## src/rtl/lvds_frame_serializer_pkg.sv

```systemverilog
// ser_pkg: shared types and frame-geometry helpers for lvds_frame_serializer.
//   ser_state_t    : IDLE (lanes parked at 0) / RUN (frames being shifted out)
//   ser_beats      : beats per frame, ceil(data_w / lanes)
//   ser_frame_hi   : beats per frame with daframe high, ceil(beats / 2)
package ser_pkg;

  typedef enum logic {SER_IDLE, SER_RUN} ser_state_t;

  function automatic int unsigned ser_beats(input int unsigned data_w,
                                            input int unsigned lanes);
    return (data_w + lanes - 1) / lanes;
  endfunction

  function automatic int unsigned ser_frame_hi(input int unsigned beats);
    return (beats + 1) / 2;
  endfunction

endpackage

```

## src/rtl/lvds_frame_serializer_clk_phase.sv

```systemverilog
// ser_clk_phase: phase counter for the forwarded DAC clock.
//   clk, reset_n : system clock, asynchronous active-low reset
//   strobe       : high on the last phase; the next edge is a daclk rising edge
//   daclk        : registered forwarded clock, period 2*CLK_DIV clk
module ser_clk_phase #(
  parameter int unsigned CLK_DIV = 1
) (
  input  logic clk,
  input  logic reset_n,
  output logic strobe,
  output logic daclk
);

  localparam int unsigned PERIOD = 2 * CLK_DIV;
  localparam int unsigned PH_W   = $clog2(PERIOD);
  localparam logic [PH_W-1:0] PH_LAST = PH_W'(PERIOD - 1);
  localparam logic [PH_W-1:0] PH_FALL = PH_W'(CLK_DIV - 1);

  logic [PH_W-1:0] ph_q, ph_d;
  logic            daclk_q, daclk_d;

  always_comb begin
    strobe  = (ph_q == PH_LAST);
    ph_d    = strobe ? '0 : ph_q + PH_W'(1);
    daclk_d = daclk_q;
    if (strobe) begin
      daclk_d = 1'b1;
    end else if (ph_q == PH_FALL) begin
      daclk_d = 1'b0;
    end
  end

  always_ff @(posedge clk or negedge reset_n) begin
    if (!reset_n) begin
      ph_q    <= '0;
      daclk_q <= 1'b0;
    end else begin
      ph_q    <= ph_d;
      daclk_q <= daclk_d;
    end
  end

  assign daclk = daclk_q;

endmodule

```

## src/rtl/lvds_frame_serializer.sv

```systemverilog
// lvds_frame_serializer: buffers one parallel sample word and shifts it out
// MSB-first across LANES lanes with a frame marker and forwarded DAC clock.
//   clk, reset_n      : system clock, asynchronous active-low reset
//   en                : run enable, sampled at frame boundaries
//   s_data/s_valid/s_ready : one-entry input handshake
//   da, daframe, daclk : serial lanes, frame marker, forwarded clock
//   underrun          : one-clk pulse when a frame starts with nothing buffered
//   underrun_sticky   : set by underrun, cleared only by reset
// Optional: define SER_TEST_PATTERN_EN to add tp_mode, which replaces the
// buffered word with an incrementing ramp on every frame.
module lvds_frame_serializer
  import ser_pkg::*;
#(
  parameter int unsigned DATA_W  = 14,
  parameter int unsigned LANES   = 4,
  parameter int unsigned CLK_DIV = 1
) (
  input  logic              clk,
  input  logic              reset_n,
  input  logic              en,
  input  logic [DATA_W-1:0] s_data,
  input  logic              s_valid,
`ifdef SER_TEST_PATTERN_EN
  input  logic              tp_mode,
`endif
  output logic              s_ready,
  output logic [LANES-1:0]  da,
  output logic              daframe,
  output logic              daclk,
  output logic              underrun,
  output logic              underrun_sticky
);

  localparam int unsigned BEATS    = ser_beats(DATA_W, LANES);
  localparam int unsigned FRAME_HI = ser_frame_hi(BEATS);
  localparam int unsigned PAD_W    = BEATS * LANES;
  localparam int unsigned BEAT_W   = (BEATS > 1) ? $clog2(BEATS) : 1;
  localparam logic [BEAT_W-1:0] LAST_BEAT = BEAT_W'(BEATS - 1);

  // Lane bits for beat b of word w, after LSB zero-padding to PAD_W bits.
  function automatic logic [LANES-1:0] beat_bits(input logic [DATA_W-1:0] w,
                                                 input int unsigned b);
    logic [PAD_W-1:0] p;
    p = PAD_W'(w) << (PAD_W - DATA_W);
    p = p >> ((BEATS - 1 - b) * LANES);
    return p[LANES-1:0];
  endfunction

  logic strobe;

  ser_clk_phase #(.CLK_DIV(CLK_DIV)) u_phase (
    .clk     (clk),
    .reset_n (reset_n),
    .strobe  (strobe),
    .daclk   (daclk)
  );

  ser_state_t        state_q, state_d;
  logic [BEAT_W-1:0] beat_q, beat_d;
  logic [DATA_W-1:0] hold_q, hold_d;
  logic              hold_valid_q, hold_valid_d;
  logic [DATA_W-1:0] shift_q, shift_d;
  logic [LANES-1:0]  da_q, da_d;
  logic              daframe_q, daframe_d;
  logic              underrun_q, underrun_d;
  logic              sticky_q, sticky_d;
`ifdef SER_TEST_PATTERN_EN
  logic [DATA_W-1:0] ramp_q, ramp_d;

  assign s_ready = ~hold_valid_q & ~tp_mode;
`else
  assign s_ready = ~hold_valid_q;
`endif

  always_comb begin
    state_d      = state_q;
    beat_d       = beat_q;
    hold_d       = hold_q;
    hold_valid_d = hold_valid_q;
    shift_d      = shift_q;
    da_d         = da_q;
    daframe_d    = daframe_q;
    underrun_d   = 1'b0;
    sticky_d     = sticky_q;
`ifdef SER_TEST_PATTERN_EN
    ramp_d       = ramp_q;
`endif

    // s_ready is low while hold is full, so this never collides with the
    // boundary load below.
    if (s_valid && s_ready) begin
      hold_d       = s_data;
      hold_valid_d = 1'b1;
    end

    if (strobe) begin
      if (beat_q == LAST_BEAT) begin
        if (!en) begin
          state_d   = SER_IDLE;
          da_d      = '0;
          daframe_d = 1'b0;
        end else begin
          state_d = SER_RUN;
`ifdef SER_TEST_PATTERN_EN
          if (tp_mode) begin
            shift_d = ramp_q;
            ramp_d  = ramp_q + DATA_W'(1);
          end else
`endif
          if (hold_valid_q) begin
            shift_d      = hold_q;
            hold_valid_d = 1'b0;
          end else begin
            underrun_d = 1'b1;
            sticky_d   = 1'b1;
          end
          // First beat comes from shift_d so a freshly loaded word is
          // driven on the boundary edge itself.
          beat_d    = '0;
          da_d      = beat_bits(shift_d, 0);
          daframe_d = 1'b1;
        end
      end else if (state_q == SER_RUN) begin
        beat_d    = beat_q + BEAT_W'(1);
        da_d      = beat_bits(shift_q, 32'(beat_d));
        daframe_d = (32'(beat_d) < FRAME_HI);
      end
    end
  end

  always_ff @(posedge clk or negedge reset_n) begin
    if (!reset_n) begin
      state_q      <= SER_IDLE;
      beat_q       <= LAST_BEAT;
      hold_q       <= '0;
      hold_valid_q <= 1'b0;
      shift_q      <= '0;
      da_q         <= '0;
      daframe_q    <= 1'b0;
      underrun_q   <= 1'b0;
      sticky_q     <= 1'b0;
    end else begin
      state_q      <= state_d;
      beat_q       <= beat_d;
      hold_q       <= hold_d;
      hold_valid_q <= hold_valid_d;
      shift_q      <= shift_d;
      da_q         <= da_d;
      daframe_q    <= daframe_d;
      underrun_q   <= underrun_d;
      sticky_q     <= sticky_d;
    end
  end

`ifdef SER_TEST_PATTERN_EN
  always_ff @(posedge clk or negedge reset_n) begin
    if (!reset_n) begin
      ramp_q <= '0;
    end else begin
      ramp_q <= ramp_d;
    end
  end
`endif

  assign da              = da_q;
  assign daframe         = daframe_q;
  assign underrun        = underrun_q;
  assign underrun_sticky = sticky_q;

endmodule

```

## config.mk

```make
export PLATFORM = ihp-sg13g2
export DESIGN_NAME = lvds_frame_serializer
export DESIGN_NICKNAME = d
export VERILOG_FILES = /design/src/rtl/lvds_frame_serializer_pkg.sv /design/src/rtl/lvds_frame_serializer_clk_phase.sv /design/src/rtl/lvds_frame_serializer.sv
export SDC_FILE = /design/constraint.sdc
export NUM_CORES = 1
export LEC_CHECK = 0
export ABC_CLOCK_PERIOD_IN_PS = 2300
export BUFFER_PORTS_ARGS = -buffer_cell sg13g2_buf_2
export CAP_MARGIN = 20
export CORE_MARGIN = 20
export CORE_UTILIZATION = 60
export DETAILED_ROUTE_END_ITERATION = 7
export HOLD_SLACK_MARGIN = 0.05
export PLACE_DENSITY_LB_ADDON = 0.3
export SYNTH_ARGS = -nofsm -noshare
export SYNTH_HDL_FRONTEND = slang
export SYNTH_HIERARCHICAL = 1
export SYNTH_SLANG_ARGS = --single-unit
export TNS_END_PERCENT = 5
```

## constraint.sdc

```tcl
create_clock -name clk -period 2.3 [get_ports clk]
set_input_delay 0.23 -clock clk [delete_from_list [all_inputs] [get_ports clk]]
set_output_delay 0.23 -clock clk [all_outputs]
set_load 0.02 [all_outputs]
```

* Word level (Yosys, flattened, before mapping) *
Cells that the tools add are included.

storage, ports and cells
  flip-flop bits (word level) = 41
  bits in latches = 0
  bits in writable memories = 0
  bits in read-only memories = 0
  output and inout port bits = 9
  logic and storage cells = 49
  memories kept = 0

operators by class
  $add $sub $neg = 3
  $mul = 0
  divide/modulo/power cells = 0
  order comparisons = 1
  equal/unequal tests = 2
  shift-type cells = 1
  multiplexer cells = 21
  bitwise logic cells = 1
  reductions and logical operators = 8

operators with widths
  operator               number
  $shr A16 B32 Y4        1
  $mux W1                14
  $mux W14               1
  $mux W4                3
  $reduce_and A4 Y1      2
  $mux W2                3
  $reduce_and A3 Y1      2
  $reduce_and A2 Y1      2
  $sub A2 B2 Y3 const A  1
  $add A2 B1 Y2 const B  1
  $eq A2 B2 Y1 const B   1
  $lt A2 B2 Y1 const B   1
  $ne A2 B2 Y1 const B   1
  $reduce_bool A2 Y1     1
  $add A1 B1 Y1 const B  1
  $logic_and A1 B1 Y1    1
  $not A1 Y1             1

* Longest topological paths before layout *
Gate-level depths: netlist (run 1).

  depth after elaboration = 7
  gate-level depth with buffers = 7
  mapped depth without buffers = 4

* Hierarchy *
Netlist (run 1), hierarchy kept.

by module, submodules not included
  module                 times used  cells each  area each (µm²)  sequential area each (µm²)
  lvds_frame_serializer  1           121         3111.5           1910.6
  ser_clk_phase          1           3           105.2            98.0

* Worst setup path after synthesis (run 1) *
OpenSTA, ideal clock, no wires.

  path type = reg2reg
  start point = register beat_q[0]
  end point = register shift_q[4]
  library setup time = 0.118 ns
  arrival = 0.811 ns
  slack = 1.371 ns
  cell stages (with the launch flop) = 7
  clock period less this slack = 0.929 ns
  path through = dfrbpq_1 buf_16 nor2_2 nand4_1 buf_4 buf_16 mux2_1

between the ends
  word-level cells in the longest chain between the ends = 2

RTL lines
  what                                line                          source
  start, declared                     lvds_frame_serializer.sv:59   logic [BEAT_W-1:0] beat_q, beat_d;
  start signal, assigned              lvds_frame_serializer.sv:144  beat_q <= beat_d;
  $eq A2 B2 Y1                        lvds_frame_serializer.sv:97   if (beat_q == LAST_BEAT) begin
  $reduce_and A4 Y1 (no source line)  --
  end signal, assigned                lvds_frame_serializer.sv:147  shift_q <= shift_d;
  end, declared                       lvds_frame_serializer.sv:62   logic [DATA_W-1:0] shift_q, shift_d;

Every way passes these cells.
A chain may end at the register's enable or synchronous reset.

* Worst setup path in the final report (run 1) *
  start point = register beat_q[0]
  end point = register shift_q[8]

Same word-level chain as after synthesis.

==> results of run 1 <==
[path summary, 6_finish.rpt]
path | start | cells after the start | end | slack [ns]
max reg2reg | beat_q[0] | 4 | shift_q[8] | 0.79
max | beat_q[0] | 4 | shift_q[8] | 0.79
max in group asynchronous | reset_n | 3 | state_q | 1.52
min in group asynchronous | reset_n | 1 | hold_q[0] | 0.26
min reg2reg | da[0] | 2 | da[0] | 0.29
min | s_data[4] | 2 | hold_q[4] | 0.20
[worst max-delay path, delay by kind of cell (launching register included)]
family	cells	cell delay [ns]
buf+inv	1	0.29
flops	1	0.22
mux	1	0.18
simple gates	2	0.71
[metal layers]
metal / vias up / routed length (µm) / track usage, %
Metal2: 432 / 2360 / 13.8
Metal1: 558 / - / -
Metal3: 14 / 2000 / 8.90
Metal5: - / 0 / 0
Metal4: 0 / 113 / 0
[cell usage after synthesis (all sizes together)]
| cell | instances | share of area, % |
|---|---|---|
| a21o | 1 | 0.39 |
| a21oi | 3 | 0.85 |
| a22oi | 6 | 2.0 |
| and2 | 1 | 0.28 |
| buf | 7 | 5.9 |
| dfrbpq | 41 | 62 |
| inv | 5 | 0.90 |
| mux2 | 36 | 21 |
| nand2 | 8 | 1.8 |
| nand3 | 1 | 0.28 |
| nand4 | 1 | 0.34 |
| nor2 | 2 | 0.56 |
| nor2b | 3 | 0.96 |
| nor3 | 1 | 0.28 |
| o21ai | 7 | 2.0 |
| or2 | 1 | 0.28 |
[layout make-up]
class                   count  share of cell area [%]
clock inverters             7                    1.09
repair buffers             37                    8.99
multi-input cells          71                    28.2
flip-flops and latches     41                    57.2
inverters                   5                   0.827
clock buffers               9                    3.72
[sequential cells by signal, indices dropped and copies added, names as in the netlist]
signal           count
underrun_sticky      1
da                   4
hold_valid_q         1
shift_q             14
state_q              1
beat_q               2
u_phase/strobe       1
underrun             1
daframe              1
u_phase/daclk        1
hold_q              14
[per-stage QoR]
step | power [µW] | setup slack, ns | hold WS, ns | cell area (µm²)
after global routing | 2530 | 0.664 | 0.169 | 3510
after global placement | 2080 | 0.900 | 0.270 | 3340
after CTS | 2420 | 0.781 | 0.188 | 3510
final | 2400 | 0.787 | 0.201 | 3510
after floorplan | 2040 | 1.37 | 0.261 | 3220
after detailed placement | 2110 | 0.797 | 0.279 | 3340
[kinds of logic after synthesis]
| kind of cell | count (synthesis) |
|---|---|
| compound gates | 17 |
| buf+inv | 12 |
| flops | 41 |
| mux | 36 |
| simple gates | 18 |
[report_power, final]
part	internal, µW	switching [µW]
logic	333	230
clock network	153	155
registers	1410	119
total	1890	505
==> reports/qor.txt, run 1 <==
Tot GR Track Use -> 5.51%
fmax -> 661 MHz
PD cells -> 683 nW/µm²
outcome -> finished, final reports clean
dpl cells -> 154
critical path startpoint category -> flip-flop
Critical-path top delay cell -> nand4_1
site row count -> 18
Syn Inst Count -> 124
Final Wtd Congestion -> 0.492
synthesized-area fraction occupied by and/or/nand/nor cells -> 4.79%
#FFs+latches synth -> 41
Yosys cell types -> 24
Worst Clk Skew -> 0.00493 ns
Max-Cap Viols -> 0
Leak -> 0.117 µW
HP Class -> input pin to flip-flop
commonest cells after routing, fill and taps aside -> dfrbpq_1 (41), mux2_1 (29), buf_2 (26), inv_1 (11), buf_1 (11)
Slew Viols, Final -> 0
crit path cell chain -> nor2_2, nand4_1, buf_1, mux2_2
pin slew with the least headroom to its limit -> 0.671 ns
H-tree levels -> 3
Core ar. -> 4960 µm²
worst rel slew slack -> 73.2%
Die Wd -> 113 µm
routed via count -> 1004
fin nets -> 183
clock root cell -> buf_4
cts repair resizes -> 0
largest net degree at the start of global routing -> 9
sequential area share after synthesis -> 62.4%
Mapped Nets -> 142
vias per cell -> 5.91
RSZ-0062 raised after global routing -> false
CP arrival -> 1.62 ns
average wire per cell in the routed design -> 26.3 µm
total clock sinks -> 41
Crit path required time -> 2.40 ns
most common cell after layout, fill and taps aside -> dfrbpq_1
max incr delay on CP -> 0.59 ns
final period utilization -> 65.8%
Clock Path Buffers -> 2
# setup viols final -> 0
largest family of logic cells by synthesized area -> multiplexers
Crit. End Element -> flip-flop
Util after Layout -> 70.7%
Peak VDD IR -> 2780 µV
DRC Markers -> 0
vias in the first global route -> 1114
crit path time final -> 1.51 ns
area of the multi-input gates -> 989 µm²
Tap Cells -> 0
DRT iter0 DRCs -> 75
first-pass iteration count of the detailed router -> 4
WS Path Type -> flip-flop to flip-flop
Die Height -> 113 µm
DP HPWL -> 3440 µm
area growth from synthesis to layout -> 9.14%
crit-path max FO -> 8
grt ovf -> 0
Setup Buffers After CTS -> 0
Post-CTS Hold Buffers -> 0
worst skew pair latency -> 0.22 ns
initial antenna violation count -> 0
diodes inserted -> 0
fraction of layout cells with a size suffix above 1 -> 26.5%
CTS tree -> done
flip-flop and latch area -> 2010 µm²
Post-Layout Cell Count -> 170
filler instances -> 202
Initial Utilization -> 64.8%
Antenna Violating Nets Remaining -> 0
synthesized area -> 3220 µm²
Compound-Gate Fraction of Synth Area -> 5.24%
Final Hold Vio Count -> 0
XOR/XNOR Fraction of Synth Area -> 0%
die area -> 12800 µm²
max-fanout violation count -> 0
# port buffers -> 26
Yosys Warn Count -> 4
final setup TNS -> 0 ns
Clk pin slew, worst setup/hold paths -> 0.04 ns
wirelength, routed -> 4480 µm
Syn Area/Cell -> 25.9 µm²
mux contribution to synthesized area -> 20.7%
Num CTS Buffers -> 9
first-pass GRT wire length -> 7330 µm
I/O pin cnt -> 27
Note: power is estimated with default switching activity, not from simulation.
==> run 2, diff against run 1 <==
--- a/config.mk
+++ b/config.mk
@@ -5,11 +5,11 @@
 export SDC_FILE = /design/constraint.sdc
 export NUM_CORES = 1
 export LEC_CHECK = 0
-export ABC_CLOCK_PERIOD_IN_PS = 2300
+export ABC_CLOCK_PERIOD_IN_PS = 1400
 export BUFFER_PORTS_ARGS = -buffer_cell sg13g2_buf_2
 export CAP_MARGIN = 20
 export CORE_MARGIN = 20
-export CORE_UTILIZATION = 60
+export CORE_UTILIZATION = 56
 export DETAILED_ROUTE_END_ITERATION = 7
 export HOLD_SLACK_MARGIN = 0.05
 export PLACE_DENSITY_LB_ADDON = 0.3
==> constraint.sdc (replaced) <==
create_clock -name clk -period 1.4 [get_ports clk]
set_input_delay 0.14 -clock clk [delete_from_list [all_inputs] [get_ports clk]]
set_output_delay 0.14 -clock clk [all_outputs]
set_load 0.02 [all_outputs]
==> run 2 against run 1 <==
Compared with the run above:
- utilization down 5.6 points
- count of clock-buffer cells in the layout is the same
- clock power is 66% higher
- combinational power up 63%
- critical endpoint is now shift_q[7]
- highest routed layer unchanged
==> reports/qor.txt, run 2 (synthesis gave the netlist of run 1 again) <==
Slew Viols, Final -> 0
Worst Clk Skew -> 0.00545 ns
Setup Buffers After CTS -> 0
Sw Ratio -> 20.9%
area of the multi-input gates -> 989 µm²
Metal3 Use GR -> 8.24%
Setup crit start -> beat_q[0]
max-fanout violation count -> 0
hold wc startpoint -> s_data[1]
PD cells -> 1120 nW/µm²
CP arrival -> 1.25 ns
vias per cell -> 6.01
pin slew with the least headroom to its limit -> 0.254 ns
die area -> 13400 µm²
Die Height -> 116 µm
fin nets -> 185
grt ovf -> 0
final period utilization -> 81.5%
DRT iter0 DRCs -> 50
worst rel slew slack -> 89.9%
crit-path max FO -> 8
Antenna Violating Nets Remaining -> 0
clock share of power -> 13.0%
wire length on Metal4 -> 88 µm
dpl ws -> 0.249 ns
DP HPWL -> 3530 µm
Util after Layout -> 65.2%
Num CTS Buffers -> 9
Final Hold Vio Count -> 0
outcome -> finished, final reports clean
Peak VDD IR -> 16600 µV
# setup viols final -> 0
# port buffers -> 26
GRT Metal4 Usage -> 0%
Final Wtd Congestion -> 0.505
critical path startpoint category -> flip-flop
final setup TNS -> 0 ns
first-pass GRT wire length -> 7260 µm
Metal3 wire len -> 2010 µm
Tap Cells -> 0
final worst slack -> 0.259 ns
Leak -> 0.143 µW
Post-CTS Hold Buffers -> 0
H-tree levels -> 3
Crit. End Element -> flip-flop
NetSw -> 824 µW
Sequential Power Share -> 63.7%
fraction of layout cells with a size suffix above 1 -> 26.7%
commonest cells after routing, fill and taps aside -> dfrbpq_1 (41), mux2_1 (29), buf_2 (27), buf_1 (12), inv_1 (11)
DRC Markers -> 0
crit path time final -> 1.14 ns
HP Class -> input pin to flip-flop
Reg-to-Reg Start -> beat_q[0]
Hold Worst Slack -> 0.103 ns
Initial Utilization -> 59.4%
RSZ-0062 raised after global routing -> false
first-pass iteration count of the detailed router -> 4
Logic pwr share -> 23.3%
Most Crowded Layer GR -> Metal2
average wire per cell in the routed design -> 26.0 µm
I/O pin cnt -> 27
Tot GR Track Use -> 4.98%
filler instances -> 247
Clock Path Buffers -> 2
flip-flop and latch area -> 2010 µm²
worst skew pair latency -> 0.22 ns
internal power -> 3110 µW
total clock sinks -> 41
initial antenna violation count -> 0
WS Path Type -> flip-flop to flip-flop
most common cell after layout, fill and taps aside -> dfrbpq_1
vias in the first global route -> 1177
Crit path required time -> 1.51 ns
Core ar. -> 5410 µm²
area growth from synthesis to layout -> 9.64%
wire length on Metal2 -> 2380 µm
Metal2 Use GR -> 12.2%
largest net degree at the start of global routing -> 9
wirelength, routed -> 4480 µm
Die Wd -> 116 µm
fmax -> 877 MHz
routed via count -> 1033
Max-Cap Viols -> 0
Clk pin slew, worst setup/hold paths -> 0.05 ns
cts repair resizes -> 0
site row count -> 19
Tot Pwr -> 3940 µW
CTS tree -> done
diodes inserted -> 0
clock root cell -> buf_4
[run 2: changes by cell type in the layout (fill, tap and decap cells not counted), sizes merged]
cell | previous run | this run
buf | 46 | 48
[run 2: path summary, 6_finish.rpt]
check | endpoint | slack [ns] | cells past startpoint
worst max-delay path | shift_q[7] | 0.26 | 4
worst max register to register | shift_q[7] | 0.26 | 4
min in group asynchronous | hold_q[1] | 0.13 | 1
max in group asynchronous | underrun | 0.96 | 2
worst min register to register | da[0] | 0.28 | 2
worst min-delay path | hold_q[1] | 0.10 | 2
[run 2: power by group through the flow]
stage	sequential [µW]	combinational, µW	clock [µW]
5_1_grt	2560	1010	575
3_5_place_dp	2540	920	0
6_report	2510	917	511
3_3_place_gp	2530	897	0
2_1_floorplan	2510	845	0
4_1_cts	2520	927	524
[run 2: cell type report]
type | count | area share [%]
Multi-Input combinational cell | 71 | 28.0
Inverter | 5 | 0.823
Clock inverter | 7 | 1.08
Sequential cell | 41 | 56.9
Timing Repair Buffer | 39 | 9.41
Clock buffer | 9 | 3.70
[run 2: layer usage]
layer   part of all wire [%]  vias up
Metal3                    45       15
Metal5                     0        -
Metal4                   2.0        0
Metal1                     -      559
Metal2                    53      459
[run 2: worst max-delay path, cell delays in order (launching register included)]
cell      delay (ns)
dfrbpq_1        0.22
nor2_2          0.13
nand4_1         0.27
buf_1           0.23
mux2_2          0.18
[run 2: per-stage QoR]
stage | instances | area, µm²
floorplan | 124 | 3220
global placement | 156 | 3360
detailed placement | 156 | 3360
CTS | 172 | 3530
global route | 172 | 3530
finish | 172 | 3530
==> run 3, diff against run 2 <==
--- a/config.mk
+++ b/config.mk
@@ -5,11 +5,11 @@
 export SDC_FILE = /design/constraint.sdc
 export NUM_CORES = 1
 export LEC_CHECK = 0
-export ABC_CLOCK_PERIOD_IN_PS = 1400
+export ABC_CLOCK_PERIOD_IN_PS = 1000
 export BUFFER_PORTS_ARGS = -buffer_cell sg13g2_buf_2
 export CAP_MARGIN = 20
 export CORE_MARGIN = 20
-export CORE_UTILIZATION = 56
+export CORE_UTILIZATION = 50
 export DETAILED_ROUTE_END_ITERATION = 7
 export HOLD_SLACK_MARGIN = 0.05
 export PLACE_DENSITY_LB_ADDON = 0.3
==> constraint.sdc (replaced) <==
create_clock -name clk -period 1 [get_ports clk]
set_input_delay 0.1 -clock clk [delete_from_list [all_inputs] [get_ports clk]]
set_output_delay 0.1 -clock clk [all_outputs]
set_load 0.02 [all_outputs]
==> run 3 against run 2 <==
Compared with the run above:
- clock skew down 0.0028 ns
- via count up 4.1%
- die area up 7.8%
- utilization down 4.9 points
- combinational power up 52%
- total power up 43%
- global-route usage about the same
- sequential power up 40%
- highest routed layer unchanged
- register-to-register slack worse by 0.20 ns
- fmax up 21%
- non-clock buffer count up 10
- final cell count up 5.8%
==> reports/qor.txt, run 3 (synthesis gave the netlist of run 1 again) <==
Util after Layout -> 60.3%
wire length on Metal2 -> 2620 µm
max-fanout violation count -> 0
max incr delay on CP -> 0.20 ns
Clock Path Buffers -> 2
Max-Cap Viols -> 0
commonest cells after routing, fill and taps aside -> dfrbpq_1 (41), buf_2 (30), mux2_1 (29), buf_1 (16), inv_1 (11)
CTS tree -> done
wirelength, routed -> 4820 µm
DRT iter0 DRCs -> 96
Crit path required time -> 1.11 ns
reg2reg setup slack -> 0.06 ns
pin slew with the least headroom to its limit -> 0.219 ns
PD cells -> 1550 nW/µm²
DP HPWL -> 3840 µm
Slew Viols, Final -> 0
crit path time final -> 0.943 ns
I/O pin cnt -> 27
Final Hold Vio Count -> 0
vias in the first global route -> 1165
Setup crit start -> beat_q[1]
Worst Clk Skew -> 0.00270 ns
wire length on Metal4 -> 149 µm
Num CTS Buffers -> 9
Crit. End Element -> flip-flop
outcome -> finished, final reports clean
CP Depth -> 4
RR Endpoint -> shift_q[6]
critical path startpoint category -> flip-flop
final setup TNS -> 0 ns
routed via count -> 1075
fmax -> 1060 MHz
die area -> 14500 µm²
final period utilization -> 94.3%
Die Height -> 120 µm
Tap Cells -> 0
worst rel slew slack -> 91.2%
worst skew pair latency -> 0.22 ns
total clock sinks -> 41
largest net degree at the start of global routing -> 9
Final Wtd Congestion -> 0.484
Peak VDD IR -> 9320 µV
grt ovf -> 0
Leak -> 0.170 µW
Die Wd -> 120 µm
initial antenna violation count -> 0
Critical-path top delay cell -> dfrbpq_1
RSZ-0062 raised after global routing -> true
average wire per cell in the routed design -> 26.5 µm
Metal3 wire len -> 2060 µm
end of the critical path -> shift_q[6]
first-pass iteration count of the detailed router -> 4
Initial Utilization -> 53.4%
most common cell after layout, fill and taps aside -> dfrbpq_1
Tot GR Track Use -> 5.02%
area growth from synthesis to layout -> 12.9%
first-pass GRT wire length -> 7620 µm
filler instances -> 320
Clk pin slew, worst setup/hold paths -> 0.04 ns
HP Class -> input pin to flip-flop
H-tree levels -> 3
# port buffers -> 26
Antenna Violating Nets Remaining -> 0
crit-path max FO -> 7
fraction of layout cells with a size suffix above 1 -> 26.9%
# setup viols final -> 0
Core ar. -> 6020 µm²
diodes inserted -> 0
site row count -> 20
CP arrival -> 1.05 ns
family with the most delay on the worst path -> simple AND/OR/NAND/NOR gates
crit path cell chain -> nor2_2, nand4_1, buf_2, mux2_2
WP buf/inv -> 1
fin nets -> 195
DRC Markers -> 0
clock root cell -> buf_4
Reg-to-Reg Start -> beat_q[1]
Tot Pwr -> 5630 µW
vias per cell -> 5.91
WS Path Type -> flip-flop to flip-flop
hold wc startpoint -> s_data[5]
R2R depth -> 4
==> run 3: cell types whose count changed in the layout (fill, tap and decap cells not counted) <==
cell | previous run | this run
buf_1 | 12 | 16
buf_2 | 27 | 30
dlygate4sd3_1 | 0 | 3
==> run 3: worst min path at each step <==
stage               cells after the start  slack (ns)        end
finish                                  2        0.07  hold_q[5]
detailed placement                      2        0.28    daframe
floorplan                               0        0.20  beat_q[0]
global placement                        2        0.27      da[0]
CTS                                     2        0.06  hold_q[5]
global route                            2        0.05  hold_q[5]
==> run 3: stage by stage <==
step	worst slack, ns	area, µm²	cells	hold WS [ns]
finish	0.0570	3630	182	0.0690
global route	-0.00870	3630	182	0.0541
CTS	0.00235	3560	176	0.0583
detailed placement	0.0193	3390	160	0.278
global placement	0.0625	3390	160	0.273
floorplan	0.0714	3220	124	0.197
==> run 3: layer usage <==
layer / GRT usage (%) / part of all wire [%]
Metal4: 0.268 / 3.1
Metal3: 7.36 / 43
Metal2: 13.2 / 54
Metal5: 0 / 0
==> run 3: area by class of cell <==
| class | count | area, µm² | area share, % |
|---|---|---|---|
| Clock buffer | 9 | 131 | 3.60 |
| Timing Repair Buffer | 49 | 437 | 12.0 |
| Inverter | 5 | 29.0 | 0.799 |
| Multi-Input combinational cell | 71 | 989 | 27.2 |
| Clock inverter | 7 | 38.1 | 1.05 |
| Sequential cell | 41 | 2010 | 55.3 |
==> run 3: power breakdown <==
group	internal [µW]	switching, µW
Sequential	3240	278
Combinational	814	575
Clock	351	366
Total	4410	1220
==> run 3: repair_timing <==
item | 4_1_cts | 5_1_grt
hold buffers | 0 | 3
hold endpoints to repair | 0 | 3
resized for setup | 0 | 1
setup buffers | 0 | 3
endpoints found under the setup margin | 0 | 17
